**src/rtl/unidad_ejecucion_pkg.sv**
```systemverilog
// Shared widths, opcodes and state encoding for the execute stage.
package unidad_ejecucion_pkg;

    localparam int WIDTH    = 8;
    localparam int ADDR_W   = 3;
    localparam int CNT_W    = 3;
    localparam int MUL_ITER = 8;

    // Iteration counter counts down; MUL ends when it reaches zero.
    localparam logic [CNT_W-1:0] CNT_LAST = CNT_W'(MUL_ITER - 1);

    typedef enum logic [2:0] {
        OP_ADD = 3'b000,
        OP_SUB = 3'b001,
        OP_AND = 3'b010,
        OP_OR  = 3'b011,
        OP_XOR = 3'b100,
        OP_SHL = 3'b101,
        OP_SHR = 3'b110,
        OP_MUL = 3'b111
    } op_e;

    typedef enum logic [1:0] {
        ST_IDLE = 2'b00,
        ST_EXEC = 2'b01,
        ST_MUL  = 2'b10,
        ST_WB   = 2'b11
    } state_e;

endpackage

```
**src/rtl/unidad_ejecucion_if.sv**
```systemverilog
// Control-unit / register-file side signals of the execute stage.
interface unidad_ejecucion_if;
    import unidad_ejecucion_pkg::*;

    logic              start;
    logic [2:0]        op;
    logic [ADDR_W-1:0] dest;
    logic [WIDTH-1:0]  a_in;
    logic [WIDTH-1:0]  b_in;
    logic              busy;
    logic              done;
    logic              w;
    logic [ADDR_W-1:0] sw;
    logic [WIDTH-1:0]  c_out;
    logic              zero;
    logic              carry;

    modport master (
        output start, op, dest, a_in, b_in,
        input  busy, done, w, sw, c_out, zero, carry
    );

    modport slave (
        input  start, op, dest, a_in, b_in,
        output busy, done, w, sw, c_out, zero, carry
    );

endinterface

```
**src/rtl/unidad_ejecucion_alu_comb.sv**
```systemverilog
// Single-cycle ALU core: add/sub/logic/shift with carry flag. MUL is not
// handled here; it returns zero for that opcode.
module alu_comb
    import unidad_ejecucion_pkg::*;
(
    input  op_e              op,
    input  logic [WIDTH-1:0] a,
    input  logic [WIDTH-1:0] b,
    output logic [WIDTH-1:0] result,
    output logic             carry
);

    logic [WIDTH:0] sum;
    logic [WIDTH:0] diff;

    assign sum  = {1'b0, a} + {1'b0, b};
    assign diff = {1'b0, a} - {1'b0, b};

    // Opcode select; diff[WIDTH] is the borrow, set exactly when a < b.
    always_comb begin
        result = '0;
        carry  = 1'b0;
        case (op)
            OP_ADD: begin result = sum[WIDTH-1:0];  carry = sum[WIDTH];  end
            OP_SUB: begin result = diff[WIDTH-1:0]; carry = diff[WIDTH]; end
            OP_AND: result = a & b;
            OP_OR:  result = a | b;
            OP_XOR: result = a ^ b;
            OP_SHL: begin result = {a[WIDTH-2:0], 1'b0}; carry = a[WIDTH-1]; end
            OP_SHR: begin result = {1'b0, a[WIDTH-1:1]}; carry = a[0];       end
            default: begin result = '0; carry = 1'b0; end
        endcase
    end

endmodule

```
**src/rtl/unidad_ejecucion.sv**
```systemverilog
// Multi-cycle execute stage feeding the register-file write port.
//
// state | meaning
// IDLE  | waiting for start; outputs hold last write-back values
// EXEC  | one-cycle ALU evaluation on latched operands
// MUL   | 8-cycle shift-add multiply, one multiplier bit per cycle
// WB    | w/done pulse; sw, c_out, zero, carry carry the new result
module unidad_ejecucion
    import unidad_ejecucion_pkg::*;
(
    input  logic               clk,
    input  logic               reset,
    unidad_ejecucion_if.slave  bus
);

    state_e                state_q, state_d;
    op_e                   op_q;
    logic [ADDR_W-1:0]     dest_q;
    logic [WIDTH-1:0]      a_q, b_q;

    logic [2*WIDTH-1:0]    acc_q, mcand_q, acc_next;
    logic [WIDTH-1:0]      mplier_q;
    logic [CNT_W-1:0]      cnt_q;

    logic                  load, step, wb_load;
    logic [WIDTH-1:0]      wb_result, alu_result;
    logic                  wb_carry, alu_carry;

    logic                  busy_q, done_q, w_q, zero_q, carry_q;
    logic [ADDR_W-1:0]     sw_q;
    logic [WIDTH-1:0]      c_out_q;

    alu_comb u_alu (
        .op     (op_q),
        .a      (a_q),
        .b      (b_q),
        .result (alu_result),
        .carry  (alu_carry)
    );

    assign acc_next = mplier_q[0] ? (acc_q + mcand_q) : acc_q;

    // State register.
    always_ff @(posedge clk or posedge reset) begin
        if (reset) state_q <= ST_IDLE;
        else       state_q <= state_d;
    end

    // Next-state decode and datapath control strobes.
    always_comb begin
        state_d   = state_q;
        load      = 1'b0;
        step      = 1'b0;
        wb_load   = 1'b0;
        wb_result = alu_result;
        wb_carry  = alu_carry;
        case (state_q)
            ST_IDLE: begin
                if (bus.start) begin
                    load    = 1'b1;
                    state_d = (op_e'(bus.op) == OP_MUL) ? ST_MUL : ST_EXEC;
                end
            end
            ST_EXEC: begin
                wb_load = 1'b1;
                state_d = ST_WB;
            end
            ST_MUL: begin
                step = 1'b1;
                if (cnt_q == '0) begin
                    wb_load   = 1'b1;
                    wb_result = acc_next[WIDTH-1:0];
                    wb_carry  = |acc_next[2*WIDTH-1:WIDTH];
                    state_d   = ST_WB;
                end
            end
            ST_WB: state_d = ST_IDLE;
            default: state_d = ST_IDLE;
        endcase
    end

    // Operand latch and shift-add multiplier datapath.
    always_ff @(posedge clk or posedge reset) begin
        if (reset) begin
            op_q     <= OP_ADD;
            dest_q   <= '0;
            a_q      <= '0;
            b_q      <= '0;
            acc_q    <= '0;
            mcand_q  <= '0;
            mplier_q <= '0;
            cnt_q    <= '0;
        end else if (load) begin
            op_q     <= op_e'(bus.op);
            dest_q   <= bus.dest;
            a_q      <= bus.a_in;
            b_q      <= bus.b_in;
            acc_q    <= '0;
            mcand_q  <= {{WIDTH{1'b0}}, bus.a_in};
            mplier_q <= bus.b_in;
            cnt_q    <= CNT_LAST;
        end else if (step) begin
            acc_q    <= acc_next;
            mcand_q  <= {mcand_q[2*WIDTH-2:0], 1'b0};
            mplier_q <= {1'b0, mplier_q[WIDTH-1:1]};
            cnt_q    <= cnt_q - 1'b1;
        end
    end

    // Registered outputs; result fields only change on entry to WB.
    always_ff @(posedge clk or posedge reset) begin
        if (reset) begin
            busy_q  <= 1'b0;
            done_q  <= 1'b0;
            w_q     <= 1'b0;
            sw_q    <= '0;
            c_out_q <= '0;
            zero_q  <= 1'b0;
            carry_q <= 1'b0;
        end else begin
            busy_q <= (state_d != ST_IDLE);
            w_q    <= (state_d == ST_WB);
            done_q <= (state_d == ST_WB);
            if (wb_load) begin
                sw_q    <= dest_q;
                c_out_q <= wb_result;
                zero_q  <= (wb_result == '0);
                carry_q <= wb_carry;
            end
        end
    end

    assign bus.busy  = busy_q;
    assign bus.done  = done_q;
    assign bus.w     = w_q;
    assign bus.sw    = sw_q;
    assign bus.c_out = c_out_q;
    assign bus.zero  = zero_q;
    assign bus.carry = carry_q;

endmodule

```
**src/flat_wrapper.sv**
```systemverilog
// flat-port wrapper written by rule: the top's interface ports become plain ports
module unidad_ejecucion_flat import unidad_ejecucion_pkg::*;
  (clk, reset, bus_start, bus_op, bus_dest, bus_a_in, bus_b_in, bus_busy, bus_done, bus_w, bus_sw, bus_c_out, bus_zero, bus_carry);
  unidad_ejecucion_if bus_i ();
  input  logic clk;
  input  logic reset;
  input wire logic [$bits(bus_i.start)-1:0] bus_start;
  input wire logic [$bits(bus_i.op)-1:0] bus_op;
  input wire logic [$bits(bus_i.dest)-1:0] bus_dest;
  input wire logic [$bits(bus_i.a_in)-1:0] bus_a_in;
  input wire logic [$bits(bus_i.b_in)-1:0] bus_b_in;
  output wire logic [$bits(bus_i.busy)-1:0] bus_busy;
  output wire logic [$bits(bus_i.done)-1:0] bus_done;
  output wire logic [$bits(bus_i.w)-1:0] bus_w;
  output wire logic [$bits(bus_i.sw)-1:0] bus_sw;
  output wire logic [$bits(bus_i.c_out)-1:0] bus_c_out;
  output wire logic [$bits(bus_i.zero)-1:0] bus_zero;
  output wire logic [$bits(bus_i.carry)-1:0] bus_carry;
  assign bus_i.start = bus_start;
  assign bus_i.op = bus_op;
  assign bus_i.dest = bus_dest;
  assign bus_i.a_in = bus_a_in;
  assign bus_i.b_in = bus_b_in;
  assign bus_busy = bus_i.busy;
  assign bus_done = bus_i.done;
  assign bus_w = bus_i.w;
  assign bus_sw = bus_i.sw;
  assign bus_c_out = bus_i.c_out;
  assign bus_zero = bus_i.zero;
  assign bus_carry = bus_i.carry;
  unidad_ejecucion u_core (.clk(clk), .reset(reset), .bus(bus_i));
endmodule
```
**config.mk**
```make
export PLATFORM = asap7
export DESIGN_NAME = unidad_ejecucion_flat
export DESIGN_NICKNAME = d
export VERILOG_FILES = /design/src/rtl/unidad_ejecucion_pkg.sv /design/src/rtl/unidad_ejecucion_if.sv /design/src/rtl/unidad_ejecucion_alu_comb.sv /design/src/rtl/unidad_ejecucion.sv /design/src/flat_wrapper.sv
export SDC_FILE = /design/constraint.sdc
export NUM_CORES = 1
export LEC_CHECK = 0
export BUFFER_PORTS_ARGS = -buffer_cell BUFx4_ASAP7_75t_R
export CORE_ASPECT_RATIO = 0.8
export CORE_MARGIN = 2
export CORE_UTILIZATION = 26
export CORNER = BC
export DETAILED_ROUTE_END_ITERATION = 7
export HOLD_SLACK_MARGIN = 3.0
export PLACE_DENSITY = 0.48
export SYNTH_ARGS = -nofsm -noshare
export SYNTH_HDL_FRONTEND = slang
export SYNTH_SLANG_ARGS = --single-unit
```
**constraint.sdc**
```tcl
# times in ps, capacitances in fF
create_clock -name clk -period 421 [get_ports clk]
set_input_delay 105.25 -clock clk [delete_from_list [all_inputs] [get_ports clk]]
set_output_delay 105.25 -clock clk [all_outputs]
set_load 0.5 [all_outputs]
```
**After elaboration in Yosys (flattened, before gate mapping)**

Index checks and enable logic that the tools add are counted.

- Register bits after elaboration: 82
- Output and inout port bits: 16
- Bits of input ports: 25

- Add/subtract/negate cells: 4
- Reductions and logical operators: 7
- Bitwise operators: 3
- Muxes and demuxes: 24
- Equality and inequality tests: 11

Operator list:

| operator | count |
|---|---|
| $mux 16 | 5 |
| $pmux 8 s7 | 1 |
| $mux 8 | 4 |
| $add 16x16->16 | 1 |
| $eq 3x3->1 const B | 4 |
| $add 8x8->9 | 1 |
| $sub 8x8->9 | 1 |
| $and 8x8->8 | 1 |
| $logic_not 8->1 | 1 |
| $or 8x8->8 | 1 |
| $pmux 2 s4 | 1 |
| $reduce_or 8->1 | 1 |
| $xor 8x8->8 | 1 |
| $eq 2x2->1 const B | 3 |
| $eq 3x2->1 const B | 2 |
| $logic_not 3->1 | 2 |
| $mux 1 | 6 |
| $mux 2 | 3 |
| $mux 3 | 2 |
| $pmux 1 s4 | 1 |
| $reduce_bool 2->1 | 2 |
| $eq 3x1->1 const B | 1 |
| $sub 3x1->3 const B | 1 |
| $eq 2x1->1 const B | 1 |
| 2 further kinds | 2 |

**Longest topological paths before layout**

Gate-level depths: netlist of run 1.

- Depth in word-level cells: 5
- Gate-level depth with buffers: 13
- Mapped depth without buffers: 13

**Cells and area by module**

A second synthesis of run 1 with hierarchy kept.

- Cells, all modules: 699
- Area total of the unflattened synthesis: 91.869 um^2

By module, submodules not included:

| module | instances | sequential area each (um^2) | area each (um^2) | cells an instance |
|---|---|---|---|---|
| unidad_ejecucion | 1 | 31.085 | 75.393 | 549 |
| alu_comb | 1 | 0.000 | 16.475 | 150 |

**Least setup slack after synthesis of run 1**

OpenSTA, ideal clock, no wires.

- Path type: register to register
- Start: register u_core.b_q[1]
- End: register u_core.c_out_q[7] (netlist: u_core.bus.c_out[7])
- Setup time: 14.7 ps
- Arrival time: 292.7 ps
- Slack: 113.6 ps
- Cell stages (with the launch flop): 13
- Cells stage by stage: DFFASRHQNx1 INVx1 FAx1 INVx1 FAx1 MAJx2 MAJx2 MAJx2 MAJx2 XNOR2x2 AO221x1 OA21x2 AO21x1

- Word-level cells in the longest chain between the ends: 4

RTL lines:

| element | RTL line | RTL |
|---|---|---|
| from (decl) | unidad_ejecucion.sv:19 | `logic [WIDTH-1:0] a_q, b_q;` |
| from (signal assigned) | unidad_ejecucion.sv:97 | `b_q <= bus.b_in;` |
| $sub 8x8->9 / $add 8x8->9 (equally long branches) | unidad_ejecucion_alu_comb.sv:17, unidad_ejecucion_alu_comb.sv:16 |  |
| $pmux 8 s7 (*) | unidad_ejecucion_alu_comb.sv:23 | `case (op)` |
| $mux 8 | unidad_ejecucion.sv:70 | `if (cnt_q == '0) begin` |
| $mux 8 (*) | unidad_ejecucion.sv:57 | `case (state_q)` |
| to (signal assigned) | unidad_ejecucion.sv:126 | `c_out_q <= wb_result;` |
| to (decl) | unidad_ejecucion.sv:31 | `logic [WIDTH-1:0] c_out_q;` |

Mark *: on every way between the ends. The rest lies on a longest branch, timed or not.
A chain may end at the register's enable or synchronous reset.

**Final worst setup path of run 1**

Same ends and word-level chain as after synthesis.

==> results of run 1 <==
## layout make-up
| cell class | count | area [sq um] |
|---|---|---|
| well taps | 122 | 3.56 |
| flip-flops and latches | 82 | 31.1 |
| tie cells | 82 | 3.59 |
| fillers | 1653 | 243 |
| clock buffers | 11 | 1.33 |
| multi-input cells | 464 | 52.0 |
| repair buffers | 48 | 4.84 |
| clock inverters | 5 | 0.437 |
| inverters | 70 | 3.08 |
## registers in the layout (all words and copies together) (netlist names)
register	count
u_core.cnt_q	3
u_core.bus.busy	1
u_core.bus.c_out	8
u_core.bus.carry	1
u_core.acc_q	16
u_core.dest_q	3
u_core.bus.done	1
u_core.mcand_q	16
u_core.bus.zero	1
u_core.state_q	2
u_core.a_q	8
u_core.b_q	8
u_core.bus.sw	3
u_core.op_q	3
u_core.mplier_q	8
## power by group
group	total [mW]	switching [mW]	internal, mW
clock network	0.201	0.116	0.0856
registers	0.685	0.214	0.470
logic	1.58	0.733	0.851
## how the worst max path moves through the flow
stage	slack, ps	endpoint	cells past startpoint	from
after floorplan	114	u_core.bus.c_out[7]	12	u_core.b_q[1]
after global placement	100	u_core.bus.c_out[7]	12	u_core.b_q[1]
after detailed placement	98	u_core.bus.c_out[7]	12	u_core.b_q[1]
after CTS	95	u_core.bus.c_out[7]	12	u_core.b_q[1]
after global routing	85	u_core.bus.c_out[7]	12	u_core.b_q[1]
final	94	u_core.bus.c_out[7]	12	u_core.b_q[1]
## cell usage after synthesis (all sizes together)
cell	count
NAND3	2
AO221	7
MAJ	28
AO22	1
AO21	58
AOI22	4
NOR3	2
XOR2	20
OA222	1
AND4	7
NAND2	45
AO31	2
FA	4
OR2	15
XNOR2	31
AND3	21
OA21	45
OR4	7
AND2	28
NOR2	13
AOI21	9
OAI22	4
OR3	37
OA211	21
OR5	3
BUF	57
AO222	1
DFFASRHQN	82
TIEHI	1
OA31	5
INV	70
AO32	14
OAI21	24
AOI211	4
AO211	1
## per-stage QoR
step                instance area, sq um  utilization, %  total power [mW]  std cells  hold slack, ps
floorplan                           94.7               -              2.12        755            37.3
global placement                    98.2            28.6              2.28        868            39.9
detailed placement                  98.2            28.6              2.28        868            40.2
CTS                                 99.9            29.1              2.48        884            40.3
global route                        99.9            29.1              2.57        884            41.4
finish                              99.9            29.1              2.47        884            39.5
## kinds of logic after synthesis
| group | Yosys count | synth area share, % |
|---|---|---|
| xor+xnor | 51 | 9.18 |
| other cells | 1 | 0.0480 |
| simple gates | 180 | 18.0 |
| compound gates | 201 | 25.0 |
| buf+inv | 127 | 8.83 |
| fa+ha+maj | 32 | 4.92 |
| flops | 82 | 34.1 |
## metal layers
metal  up-vias  track usage, %  wire length (um)
M7           -               0                 0
M6           0               0                 0
M5           0            1.23                51
M4          30            1.31               184
M3         340            9.05               975
M2        3877            14.6              1090
M1        2375               -                 -
==> report_table.html, run 1 <==
<table>
<tr><th>Metric</th><th>Value</th></tr>
<tr><th colspan="2">CTS</th></tr>
<tr><td>CTS root buf</td><td>BUFx4_ASAP7_75t_R</td></tr>
<tr><td>Number of CTS-inserted buffers</td><td>9</td></tr>
<tr><td>CTS H-Tree Depth</td><td>3</td></tr>
<tr><td>Maximum buffer depth of the clock tree</td><td>2</td></tr>
<tr><td>Clock sink count</td><td>82</td></tr>
<tr><td>Clock transition time at the flip-flop clock pins of the worst setup and hold paths</td><td>just over 20 ps</td></tr>
<tr><td>Latest clock arrival within the worst-skew pair</td><td>slightly above 50 ps</td></tr>
<tr><td>Hold Buf Count CTS</td><td>0</td></tr>
<tr><td>Setup Fix Bufs, Post-CTS</td><td>0</td></tr>
<tr><td>Clock tree from TritonCTS</td><td>built</td></tr>
<tr><td>Cells resized by post-CTS repair</td><td>0</td></tr>
<tr><th colspan="2">Global route</th></tr>
<tr><td>First-pass GRT wire length</td><td>around 3500 um</td></tr>
<tr><td>Number of global-route vias before repair</td><td>between 5k and 6k</td></tr>
<tr><td>Largest net degree at the start of global routing</td><td>66</td></tr>
<tr><td>Overall track demand over capacity in global routing</td><td>~5.3%</td></tr>
<tr><td>Remaining global-route overflow</td><td>0</td></tr>
<tr><th colspan="2">Final layout</th></tr>
<tr><td>Layout net count</td><td>786</td></tr>
<tr><td>Most frequent cells in the layout</td><td>82 x DFFASRHQNx1_ASAP7_75t_R, 82 x TIEHIx1_ASAP7_75t_R, 69 x INVx1_ASAP7_75t_R</td></tr>
<tr><td>Antenna diode instance count</td><td>0</td></tr>
<tr><td>Area Overhead vs Synth</td><td>9.58%</td></tr>
<tr><td>Share of layout cells above drive strength 1</td><td>approximately a third</td></tr>
<tr><th colspan="2">Logic synthesis</th></tr>
<tr><td>Seq/Total Area, Yosys</td><td>between 30 and 40%</td></tr>
<tr><td>Ys Warns</td><td>1</td></tr>
<tr><td>Synthesized flop and latch total</td><td>82</td></tr>
<tr><td>Count of different cell masters after synthesis</td><td>41</td></tr>
<tr><td>Synth Cell Area</td><td>a little over 90 sq um</td></tr>
<tr><td>Largest cells by area after synthesis</td><td>DFFASRHQNx1_ASAP7_75t_R 34%, AO21x1_ASAP7_75t_R 5.6%, OA21x2_ASAP7_75t_R 5.0%</td></tr>
<tr><td>Library cell occupying the most area in the post-synthesis netlist</td><td>DFFASRHQNx1_ASAP7_75t_R</td></tr>
<tr><td>Mean instance size in the synthesized netlist</td><td>0.135 sq um</td></tr>
<tr><td>Number of instances in the synthesized netlist</td><td>~670</td></tr>
<tr><td>Area share of the largest cell type after synthesis</td><td>around 34%</td></tr>
<tr><th colspan="2">Critical path</th></tr>
<tr><td>Delay of the slowest critical-path stage</td><td>roughly 57 ps</td></tr>
<tr><td>Setup slack, reg-to-reg</td><td>94 ps</td></tr>
<tr><td>Gate family responsible for the most delay along the worst path</td><td>adder cells</td></tr>
<tr><td>Worst Setup Start Kind</td><td>flop</td></tr>
<tr><td>CP max FO</td><td>5</td></tr>
<tr><td>Worst setup path class</td><td>flop to flop</td></tr>
<tr><td>Cells along the critical path</td><td>INVx1, FAx1, INVx1, FAx1, MAJx2, MAJx2, MAJx2, MAJx2, XNOR2x2, AO221x1, OA21x2, AO21x1</td></tr>
<tr><td>Required arrival time at the worst endpoint</td><td>~460 ps</td></tr>
<tr><td>Register-to-Register Path Depth</td><td>12</td></tr>
<tr><td>CP dominant cell by count</td><td>MAJx2_ASAP7_75t_R</td></tr>
<tr><td>Critical Path Sink Type</td><td>flop</td></tr>
<tr><td>Capture instance of the worst register-to-register path</td><td>u_core.bus.c_out[7]</td></tr>
<tr><td>Number of buffers and inverters on the critical path</td><td>2</td></tr>
<tr><td>Reg-to-reg critical path startpoint</td><td>u_core.b_q[1]</td></tr>
<tr><td>Worst Path Arrival</td><td>365 ps</td></tr>
<tr><td>Worst-path cell with the longest stage delay</td><td>DFFASRHQNx1_ASAP7_75t_R</td></tr>
<tr><th colspan="2">Timing</th></tr>
<tr><td>Number of hold violations in the final report</td><td>0</td></tr>
<tr><td>Accumulated negative setup slack</td><td>0 ps</td></tr>
<tr><td>Minimum clock period after layout</td><td>327 ps</td></tr>
<tr><td>Max Fclk</td><td>around 3100 MHz</td></tr>
<tr><td>Fraction of the cycle the final worst path needs</td><td>between 70% and 80%</td></tr>
<tr><td>Maximum clock skew at final layout</td><td>around 4 ps</td></tr>
<tr><td>Unrepaired setup endpoints after global routing</td><td>false</td></tr>
<tr><td>Fin. max-slew vios</td><td>0</td></tr>
<tr><td>Setup slack of the critical path after layout</td><td>between 90 and 100 ps</td></tr>
<tr><td>Pin slew with the least headroom to its limit</td><td>138 ps</td></tr>
<tr><td>Final setup vio count</td><td>0</td></tr>
<tr><td>Rel. slew slack</td><td>57.0%</td></tr>
<tr><th colspan="2">Detailed routing</th></tr>
<tr><td>Total number of vias</td><td>6,622</td></tr>
<tr><td>DRC violations left</td><td>0</td></tr>
<tr><td>Total wire length after detailed routing</td><td>~2300 um</td></tr>
<tr><td>1st-pass router iterations</td><td>4</td></tr>
<tr><td>DRC violation total after the first TritonRoute iteration</td><td>203</td></tr>
<tr><td>Drt via density</td><td>7.49</td></tr>
<tr><td>Number of nets with antenna violations after routing</td><td>0</td></tr>
<tr><td>Detail-routed net length per standard cell</td><td>2.60 um</td></tr>
<tr><th colspan="2">Power</th></tr>
<tr><td>Leakage component of the power</td><td>approximately 54 nW</td></tr>
<tr><td>Power density over cell area</td><td>between 20,000 and 25,000 mW/mm^2</td></tr>
<tr><td>Peak supply drop</td><td>roughly 5.3 mV</td></tr>
<tr><th colspan="2">Floorplanning</th></tr>
<tr><td>Initial cell density of the core</td><td>a little over a quarter</td></tr>
<tr><td>DIE HEIGHT</td><td>around 21 um</td></tr>
<tr><td>Die outline area</td><td>517 sq um</td></tr>
<tr><td>Die Span X</td><td>approximately 25 um</td></tr>
<tr><td>Core Region</td><td>approximately 340 sq um</td></tr>
<tr><td>Top-level I/O count</td><td>between 40 and 50</td></tr>
<tr><td>Row Count</td><td>61</td></tr>
<tr><th colspan="2">Min path</th></tr>
<tr><td>Worst Hold Depth</td><td>1</td></tr>
<tr><td>Launch point of the worst hold path</td><td>u_core.bus.c_out[0]</td></tr>
<tr><td>Worst min-delay path endpoint</td><td>u_core.bus.c_out[0]</td></tr>
<tr><td>Type of the most critical hold path</td><td>flop to flop</td></tr>
<tr><th colspan="2">Flow run</th></tr>
<tr><td># Max-Cap Violations</td><td>0</td></tr>
<tr><th colspan="2">Placement</th></tr>
<tr><td># port buffers</td><td>40</td></tr>
<tr><td>Post-DP HPWL</td><td>approximately 1700 um</td></tr>
<tr><td>Setup slack after placement</td><td>97.7 ps</td></tr>
<tr><td>Final weighted congestion of routability-driven global placement</td><td>0.560</td></tr>
<tr><th colspan="2">Status</th></tr>
<tr><td>Status</td><td>complete, no violations</td></tr>
</table>
(Power assumes the default switching activity.)
==> run 2: changes to the inputs <==
--- a/config.mk
+++ b/config.mk
@@ -12,7 +12,7 @@
 export CORNER = BC
 export DETAILED_ROUTE_END_ITERATION = 7
 export HOLD_SLACK_MARGIN = 3.0
-export PLACE_DENSITY = 0.48
+export PLACE_DENSITY = 0.49
 export SYNTH_ARGS = -nofsm -noshare
 export SYNTH_HDL_FRONTEND = slang
 export SYNTH_SLANG_ARGS = --single-unit
==> constraint.sdc (replaced) <==
# times in ps, capacitances in fF
create_clock -name clk -period 280 [get_ports clk]
set_input_delay 70 -clock clk [delete_from_list [all_inputs] [get_ports clk]]
set_output_delay 70 -clock clk [all_outputs]
set_load 0.5 [all_outputs]
==> run 2 against run 1 <==
The flow now finishes with violations (setup timing). Worst hold slack worse by 3.0 ps. Routed wire length up 3.1%. Worst setup slack worse by 120 ps. Power up 63%. Clock skew up 0.93 ps. Register-to-register slack worse by 120 ps. Final cell count up 8.9%. Largest power group unchanged.
==> report_table.html, run 2 (same netlist as run 1, synthesis figures left out) <==
<table>
<tr><th>Metric</th><th>Value</th></tr>
<tr><th colspan="2">Critical path</th></tr>
<tr><td>CP max FO</td><td>3</td></tr>
<tr><td>Worst Setup Start Kind</td><td>flop</td></tr>
<tr><td>Worst Path Arrival</td><td>~340 ps</td></tr>
<tr><td>Critical Path Sink Type</td><td>flop</td></tr>
<tr><td>Number of buffers and inverters on the critical path</td><td>2</td></tr>
<tr><td>Worst-path cell with the longest stage delay</td><td>DFFASRHQNx1_ASAP7_75t_R</td></tr>
<tr><td>Delay of the slowest critical-path stage</td><td>around 48 ps</td></tr>
<tr><td>Gate family responsible for the most delay along the worst path</td><td>adder cells</td></tr>
<tr><td>Required arrival time at the worst endpoint</td><td>316 ps</td></tr>
<tr><td>Worst setup path class</td><td>flop to flop</td></tr>
<tr><td>Cells along the critical path</td><td>INVx1, AND2x2, FAx1, INVx1, FAx1, MAJx2, MAJx2, MAJx2, MAJx2, XNOR2x2, AO221x1, OA21x2, AO21x1</td></tr>
<tr><td>CP dominant cell by count</td><td>MAJx2_ASAP7_75t_R</td></tr>
<tr><th colspan="2">Timing</th></tr>
<tr><td>Accumulated negative setup slack</td><td>-72.5 ps</td></tr>
<tr><td>Fin. max-slew vios</td><td>0</td></tr>
<tr><td>Number of hold violations in the final report</td><td>0</td></tr>
<tr><td>Hold slack final</td><td>about 37 ps</td></tr>
<tr><td>Minimum clock period after layout</td><td>305 ps</td></tr>
<tr><td>Maximum clock skew at final layout</td><td>~5 ps</td></tr>
<tr><td>Rel. slew slack</td><td>a little over two thirds</td></tr>
<tr><td>Final setup vio count</td><td>4</td></tr>
<tr><td>Setup slack of the critical path after layout</td><td>-25.0 ps</td></tr>
<tr><td>Unrepaired setup endpoints after global routing</td><td>true</td></tr>
<tr><td>Fraction of the cycle the final worst path needs</td><td>109%</td></tr>
<tr><td>Pin slew with the least headroom to its limit</td><td>94.2 ps</td></tr>
<tr><td>Max Fclk</td><td>3280 MHz</td></tr>
<tr><th colspan="2">Flow run</th></tr>
<tr><td># Max-Cap Violations</td><td>0</td></tr>
<tr><th colspan="2">Power</th></tr>
<tr><td>Leakage component of the power</td><td>61.6 nW</td></tr>
<tr><td>Peak supply drop</td><td>6.70 mV</td></tr>
<tr><td>Power density over cell area</td><td>~37,000 mW/mm^2</td></tr>
<tr><th colspan="2">CTS</th></tr>
<tr><td>Clock tree from TritonCTS</td><td>built</td></tr>
<tr><td>CTS root buf</td><td>BUFx4_ASAP7_75t_R</td></tr>
<tr><td>Clock transition time at the flip-flop clock pins of the worst setup and hold paths</td><td>about 21 ps</td></tr>
<tr><td>Latest clock arrival within the worst-skew pair</td><td>roughly 52 ps</td></tr>
<tr><td>Clock sink count</td><td>82</td></tr>
<tr><td>Hold Buf Count CTS</td><td>0</td></tr>
<tr><td>Number of CTS-inserted buffers</td><td>9</td></tr>
<tr><td>CTS H-Tree Depth</td><td>3</td></tr>
<tr><td>Maximum buffer depth of the clock tree</td><td>2</td></tr>
<tr><th colspan="2">Status</th></tr>
<tr><td>Violations in the final reports</td><td>setup timing</td></tr>
<tr><td>Status</td><td>finished with violations</td></tr>
<tr><th colspan="2">Floorplanning</th></tr>
<tr><td>Row Count</td><td>between 60 and 70</td></tr>
<tr><td>Core Region</td><td>about 340 sq um</td></tr>
<tr><td>Die Span X</td><td>approximately 25 um</td></tr>
<tr><td>DIE HEIGHT</td><td>a little over 20 um</td></tr>
<tr><td>Initial cell density of the core</td><td>between 20% and 30%</td></tr>
<tr><td>Die outline area</td><td>517 sq um</td></tr>
<tr><td>Top-level I/O count</td><td>slightly above 40</td></tr>
<tr><th colspan="2">Detailed routing</th></tr>
<tr><td>Drt via density</td><td>~7.1</td></tr>
<tr><td>Amount of wire on M4 after detailed routing</td><td>roughly 150 um</td></tr>
<tr><td>DRC violations left</td><td>0</td></tr>
<tr><td>DRC violation total after the first TritonRoute iteration</td><td>186</td></tr>
<tr><td>Total number of vias</td><td>6,885</td></tr>
<tr><td>M3 layer wire length in the routed design</td><td>around 1000 um</td></tr>
<tr><td>1st-pass router iterations</td><td>4</td></tr>
<tr><td>Detail-routed net length per standard cell</td><td>around 2.5 um</td></tr>
<tr><td>M2 wire length</td><td>1130 um</td></tr>
<tr><td>Number of nets with antenna violations after routing</td><td>0</td></tr>
<tr><td>Total wire length after detailed routing</td><td>about 2400 um</td></tr>
<tr><th colspan="2">Final layout</th></tr>
<tr><td>Antenna diode instance count</td><td>0</td></tr>
<tr><td>Final instance count without filler cells</td><td>approximately 960</td></tr>
<tr><td>Area Overhead vs Synth</td><td>17.5%</td></tr>
<tr><td>Layout net count</td><td>approximately 870</td></tr>
<tr><td>Most frequent cells in the layout</td><td>82 x DFFASRHQNx1_ASAP7_75t_R, 82 x TIEHIx1_ASAP7_75t_R, 79 x BUFx3_ASAP7_75t_R</td></tr>
<tr><td>Biggest regs</td><td>u_core.acc_q: 16 flops, u_core.mcand_q: 16 flops</td></tr>
<tr><td>Share of layout cells above drive strength 1</td><td>39.6%</td></tr>
<tr><th colspan="2">Global route</th></tr>
<tr><td>Overall track demand over capacity in global routing</td><td>around 5.5%</td></tr>
<tr><td>Remaining global-route overflow</td><td>0</td></tr>
<tr><td>Largest net degree at the start of global routing</td><td>27</td></tr>
<tr><td>Number of global-route vias before repair</td><td>slightly above 6k</td></tr>
<tr><td>First-pass GRT wire length</td><td>around 3600 um</td></tr>
<tr><th colspan="2">Placement</th></tr>
<tr><td>Post-DP HPWL</td><td>between 1500 and 2000 um</td></tr>
<tr><td>Final weighted congestion of routability-driven global placement</td><td>0.555</td></tr>
<tr><td>Number of cells after detailed placement</td><td>~940</td></tr>
<tr><td># port buffers</td><td>40</td></tr>
<tr><th colspan="2">Min path</th></tr>
<tr><td>Type of the most critical hold path</td><td>input port to flop</td></tr>
</table>
run 2: final timing paths:
check,startpoint,to,slack (ps),depth (start not counted)
max in group asynchronous,reset,u_core.mcand_q[7],176,3
worst max-delay path,u_core.b_q[0],u_core.bus.c_out[7],-25,13
min in group asynchronous,reset,u_core.bus.zero,38,2
worst min-delay path,bus_dest[0],u_core.dest_q[0],37,2
worst min register to register,u_core.bus.zero,u_core.bus.zero,40,1
worst max register to register,u_core.b_q[0],u_core.bus.c_out[7],-25,13
run 2: area by class of cell:
class / instances / area [sq um]
Clock buffer: 11 / 1.17
Clock inverter: 5 / 0.452
Fill cell: 1646 / 236
Inverter: 70 / 3.13
Multi-Input combinational cell: 464 / 52.0
Sequential cell: 82 / 31.1
Tap cell: 122 / 3.56
Tie cell: 82 / 3.59
Timing Repair Buffer: 127 / 12.2
run 2: repair_timing:
| item | in CTS | in global routing |
|---|---|---|
| setup buffers | 10 | 4 |
| setup endpoints to repair | 4 | 6 |
| gates resized for setup | 2 | 1 |
| pin swaps | 19 | 8 |
run 2: where the power goes:
group / leakage (nW) / switching, mW / internal [mW] / total [mW]
clock: 1.22 / 0.175 / 0.110 / 0.285
combinational: 50.9 / 1.30 / 1.54 / 2.83
sequential: 9.44 / 0.191 / 0.706 / 0.898
total: 61.6 / 1.67 / 2.35 / 4.02
run 2: worst register-to-register path: stages (launching register included):
cell                     delay, ps
DFFASRHQNx1_ASAP7_75t_R         48
INVx1_ASAP7_75t_R               12
AND2x2_ASAP7_75t_R              18
FAx1_ASAP7_75t_R                16
INVx1_ASAP7_75t_R               15
FAx1_ASAP7_75t_R                19
MAJx2_ASAP7_75t_R               25
MAJx2_ASAP7_75t_R               21
MAJx2_ASAP7_75t_R               21
MAJx2_ASAP7_75t_R               22
XNOR2x2_ASAP7_75t_R             21
AO221x1_ASAP7_75t_R             20
OA21x2_ASAP7_75t_R              18
AO21x1_ASAP7_75t_R              14
run 2: through the flow:
stage                     setup WS, ps  util, %  area, sq um  power, mW
final                            -25.0     31.2          107       4.02
after CTS                        -25.1     31.2          107       4.02
after detailed placement         -23.2     30.5          105       3.68
after global routing             -32.2     31.2          107       4.17
after global placement           -21.9     30.5          105       3.68
after floorplan                  -21.0        -         94.8       3.19
run 2: routing by layer:
metal  GRT usage, %  vias up  part of all wire, %
M7                0        -                    0
M6                0        0                 0.13
M5             1.19        2                  2.0
M4             1.36       31                  6.1
M3             9.48      281                   44
M2             14.9     4040                   48
M1                -     2531                    -
==> run 3: changes to the inputs <==
--- a/config.mk
+++ b/config.mk
@@ -11,8 +11,10 @@
 export CORE_UTILIZATION = 26
 export CORNER = BC
 export DETAILED_ROUTE_END_ITERATION = 7
+export GPL_ROUTABILITY_DRIVEN = 0
 export HOLD_SLACK_MARGIN = 3.0
 export PLACE_DENSITY = 0.49
+export RECOVER_POWER = 50
 export SYNTH_ARGS = -nofsm -noshare
 export SYNTH_HDL_FRONTEND = slang
 export SYNTH_SLANG_ARGS = --single-unit
==> run 3 against run 2 <==
The flow still finishes with violations (setup timing). Clock-buffer cell count did not move. Maximum frequency barely moved. Clock skew fell by 0.33 ps. Sequential share of layout area barely moved. Combinational power barely moved. Final area fell by 0.11%.
==> report_table.html, run 3 (same netlist as run 1, synthesis figures left out) <==
<table>
<tr><th>Metric</th><th>Value</th></tr>
<tr><th colspan="2">Detailed routing</th></tr>
<tr><td>Detail-routed net length per standard cell</td><td>around 2.5 um</td></tr>
<tr><td>Total wire length after detailed routing</td><td>between 2000 and 2500 um</td></tr>
<tr><td>1st-pass router iterations</td><td>4</td></tr>
<tr><td>Total number of vias</td><td>6,857</td></tr>
<tr><td>DRC violations left</td><td>0</td></tr>
<tr><td>Number of nets with antenna violations after routing</td><td>0</td></tr>
<tr><td>DRC violation total after the first TritonRoute iteration</td><td>roughly 190</td></tr>
<tr><td>Drt via density</td><td>slightly above 7</td></tr>
<tr><th colspan="2">Timing</th></tr>
<tr><td>Final setup vio count</td><td>4</td></tr>
<tr><td>Maximum clock skew at final layout</td><td>4.64 ps</td></tr>
<tr><td>Hold slack final</td><td>approximately 37 ps</td></tr>
<tr><td>Fraction of the cycle the final worst path needs</td><td>109%</td></tr>
<tr><td>Unrepaired setup endpoints after global routing</td><td>true</td></tr>
<tr><td>Rel. slew slack</td><td>50.4%</td></tr>
<tr><td>Minimum clock period after layout</td><td>just over 300 ps</td></tr>
<tr><td>Setup slack of the critical path after layout</td><td>-24.9 ps</td></tr>
<tr><td>Fin. max-slew vios</td><td>0</td></tr>
<tr><td>Max Fclk</td><td>roughly 3300 MHz</td></tr>
<tr><td>Number of hold violations in the final report</td><td>0</td></tr>
<tr><td>Pin slew with the least headroom to its limit</td><td>between 150 and 200 ps</td></tr>
<tr><th colspan="2">Critical path</th></tr>
<tr><td>Worst Path Arrival</td><td>341 ps</td></tr>
<tr><td>Required arrival time at the worst endpoint</td><td>roughly 320 ps</td></tr>
<tr><td>Register-to-Register Path Depth</td><td>13</td></tr>
<tr><td>CP max FO</td><td>3</td></tr>
<tr><td>Critical Path Sink Type</td><td>flop</td></tr>
<tr><td>Capture instance of the worst register-to-register path</td><td>u_core.bus.c_out[7]</td></tr>
<tr><td>Setup slack, reg-to-reg</td><td>-25 ps</td></tr>
<tr><td>Reg-to-reg critical path startpoint</td><td>u_core.b_q[0]</td></tr>
<tr><td>Worst Setup Start Kind</td><td>flop</td></tr>
<tr><td>Worst setup path class</td><td>flop to flop</td></tr>
<tr><th colspan="2">Placement</th></tr>
<tr><td>Number of cells after detailed placement</td><td>937</td></tr>
<tr><td>Post-DP HPWL</td><td>~1800 um</td></tr>
<tr><td># port buffers</td><td>40</td></tr>
<tr><td>Area after detailed placement</td><td>105 sq um</td></tr>
<tr><th colspan="2">Final layout</th></tr>
<tr><td>Final core utilization</td><td>31.2%</td></tr>
<tr><td>Biggest regs</td><td>u_core.acc_q: 16 flops, u_core.mcand_q: 16 flops</td></tr>
<tr><td>Area Overhead vs Synth</td><td>17.4%</td></tr>
<tr><td>Most frequent cells in the layout</td><td>82 x DFFASRHQNx1_ASAP7_75t_R, 82 x TIEHIx1_ASAP7_75t_R, 77 x BUFx3_ASAP7_75t_R</td></tr>
<tr><td>Filler Cells Inserted</td><td>1,648</td></tr>
<tr><td>Post-route cell area</td><td>about 110 sq um</td></tr>
<tr><td>Final instance count without filler cells</td><td>about 960</td></tr>
<tr><td>Antenna diode instance count</td><td>0</td></tr>
<tr><td>Layout net count</td><td>a little under 900</td></tr>
<tr><td>Share of layout cells above drive strength 1</td><td>between 30 and 40%</td></tr>
<tr><th colspan="2">Status</th></tr>
<tr><td>Status</td><td>finished with violations</td></tr>
<tr><td>Violations in the final reports</td><td>setup timing</td></tr>
<tr><th colspan="2">Global route</th></tr>
<tr><td>Remaining global-route overflow</td><td>0</td></tr>
<tr><td>Largest net degree at the start of global routing</td><td>27</td></tr>
<tr><td>Overall track demand over capacity in global routing</td><td>between 5 and 6%</td></tr>
<tr><td>First-pass GRT wire length</td><td>~3600 um</td></tr>
<tr><td>Number of global-route vias before repair</td><td>between 6k and 7k</td></tr>
<tr><th colspan="2">Floorplanning</th></tr>
<tr><td>Die Span X</td><td>between 20 and 25 um</td></tr>
<tr><td>Core Region</td><td>343 sq um</td></tr>
<tr><td>Top-level I/O count</td><td>41</td></tr>
<tr><td>DIE HEIGHT</td><td>approximately 21 um</td></tr>
<tr><td>Initial cell density of the core</td><td>between 20% and 30%</td></tr>
<tr><td>Row Count</td><td>61</td></tr>
<tr><td>Die outline area</td><td>slightly above 500 sq um</td></tr>
<tr><th colspan="2">CTS</th></tr>
<tr><td>CTS root buf</td><td>BUFx4_ASAP7_75t_R</td></tr>
<tr><td>Clock sink count</td><td>between 80 and 90</td></tr>
<tr><td>Latest clock arrival within the worst-skew pair</td><td>52 ps</td></tr>
<tr><td>Number of CTS-inserted buffers</td><td>9</td></tr>
<tr><td>Clock tree from TritonCTS</td><td>built</td></tr>
<tr><td>Clock transition time at the flip-flop clock pins of the worst setup and hold paths</td><td>around 21 ps</td></tr>
<tr><td>Maximum buffer depth of the clock tree</td><td>2</td></tr>
<tr><td>CTS H-Tree Depth</td><td>3</td></tr>
<tr><th colspan="2">Min path</th></tr>
<tr><td>Worst Hold Depth</td><td>2</td></tr>
<tr><td>Type of the most critical hold path</td><td>input port to flop</td></tr>
<tr><td>Launch point of the worst hold path</td><td>bus_dest[0]</td></tr>
<tr><td>Worst min-delay path endpoint</td><td>u_core.dest_q[0]</td></tr>
<tr><th colspan="2">Power</th></tr>
<tr><td>Leakage component of the power</td><td>61.4 nW</td></tr>
<tr><td>Power density over cell area</td><td>between 30,000 and 40,000 mW/mm^2</td></tr>
<tr><td>Peak supply drop</td><td>approximately 6.7 mV</td></tr>
<tr><th colspan="2">Flow run</th></tr>
<tr><td># Max-Cap Violations</td><td>0</td></tr>
</table>
run 3: metal layers:
metal / global-route usage (%) / up-vias / wire length, um
M2: 14.9 / 4006 / 1130
M3: 9.48 / 287 / 1040
M7: 0 / - / 0
M1: - / 2531 / -
M4: 1.36 / 31 / 147
M6: 0 / 0 / 3
M5: 1.19 / 2 / 48
run 3: critical path, stage by stage (launching register included):
cell and delay (ps):
DFFASRHQNx1_ASAP7_75t_R 48, INVx1_ASAP7_75t_R 12, AND2x2_ASAP7_75t_R 18, FAx1_ASAP7_75t_R 16, INVx1_ASAP7_75t_R 14, FAx1_ASAP7_75t_R 19, MAJx2_ASAP7_75t_R 25, MAJx2_ASAP7_75t_R 21
MAJx2_ASAP7_75t_R 21, MAJx2_ASAP7_75t_R 22, XNOR2x2_ASAP7_75t_R 21, AO221x1_ASAP7_75t_R 20, OA21x2_ASAP7_75t_R 18, AO21x1_ASAP7_75t_R 14
run 3: worst max path at each step:
stage | slack, ps | to | start | cells after the start
global route | -32 | u_core.bus.c_out[7] | u_core.b_q[0] | 13
floorplan | -21 | u_core.bus.zero | u_core.a_q[0] | 12
finish | -25 | u_core.bus.c_out[7] | u_core.b_q[0] | 13
detailed placement | -23 | u_core.bus.c_out[7] | u_core.b_q[0] | 13
CTS | -25 | u_core.bus.c_out[7] | u_core.b_q[0] | 13
global placement | -22 | u_core.bus.c_out[7] | u_core.b_q[0] | 13
run 3: through the flow:
stage               setup WS [ps]  TNS (ps)  power (mW)
detailed placement          -23.2     -63.7        3.68
finish                      -24.9     -72.6        4.02
global route                -32.2      -107        4.17
CTS                         -25.1     -83.1        4.02
floorplan                   -21.0     -58.4        3.19
global placement            -21.9     -59.0        3.68
run 3: power breakdown:
group          total (mW)  switching, mW  internal [mW]
clock network       0.285          0.175          0.110
registers           0.898          0.191          0.707
logic                2.83           1.30           1.53
run 3: final cells by class:
type / instances / area, sq um / area share, %
clock buffers: 11 / 1.17 / 1.09
clock inverters: 5 / 0.452 / 0.422
inverters: 70 / 3.12 / 2.92
multi-input cells: 464 / 52.0 / 48.6
flip-flops and latches: 82 / 31.1 / 29.0
well taps: 122 / 3.56 / 3.32
tie cells: 82 / 3.59 / 3.35
repair buffers: 127 / 12.1 / 11.3
run 3: timing repair:
| action | CTS | global route |
|---|---|---|
| gates cloned | 0 | 0 |
| setup endpoints to repair | 4 | 6 |
| gates resized for setup | 2 | 1 |
| hold buffers | 0 | 0 |
| pin swaps | 19 | 8 |
| setup buffers | 10 | 4 |
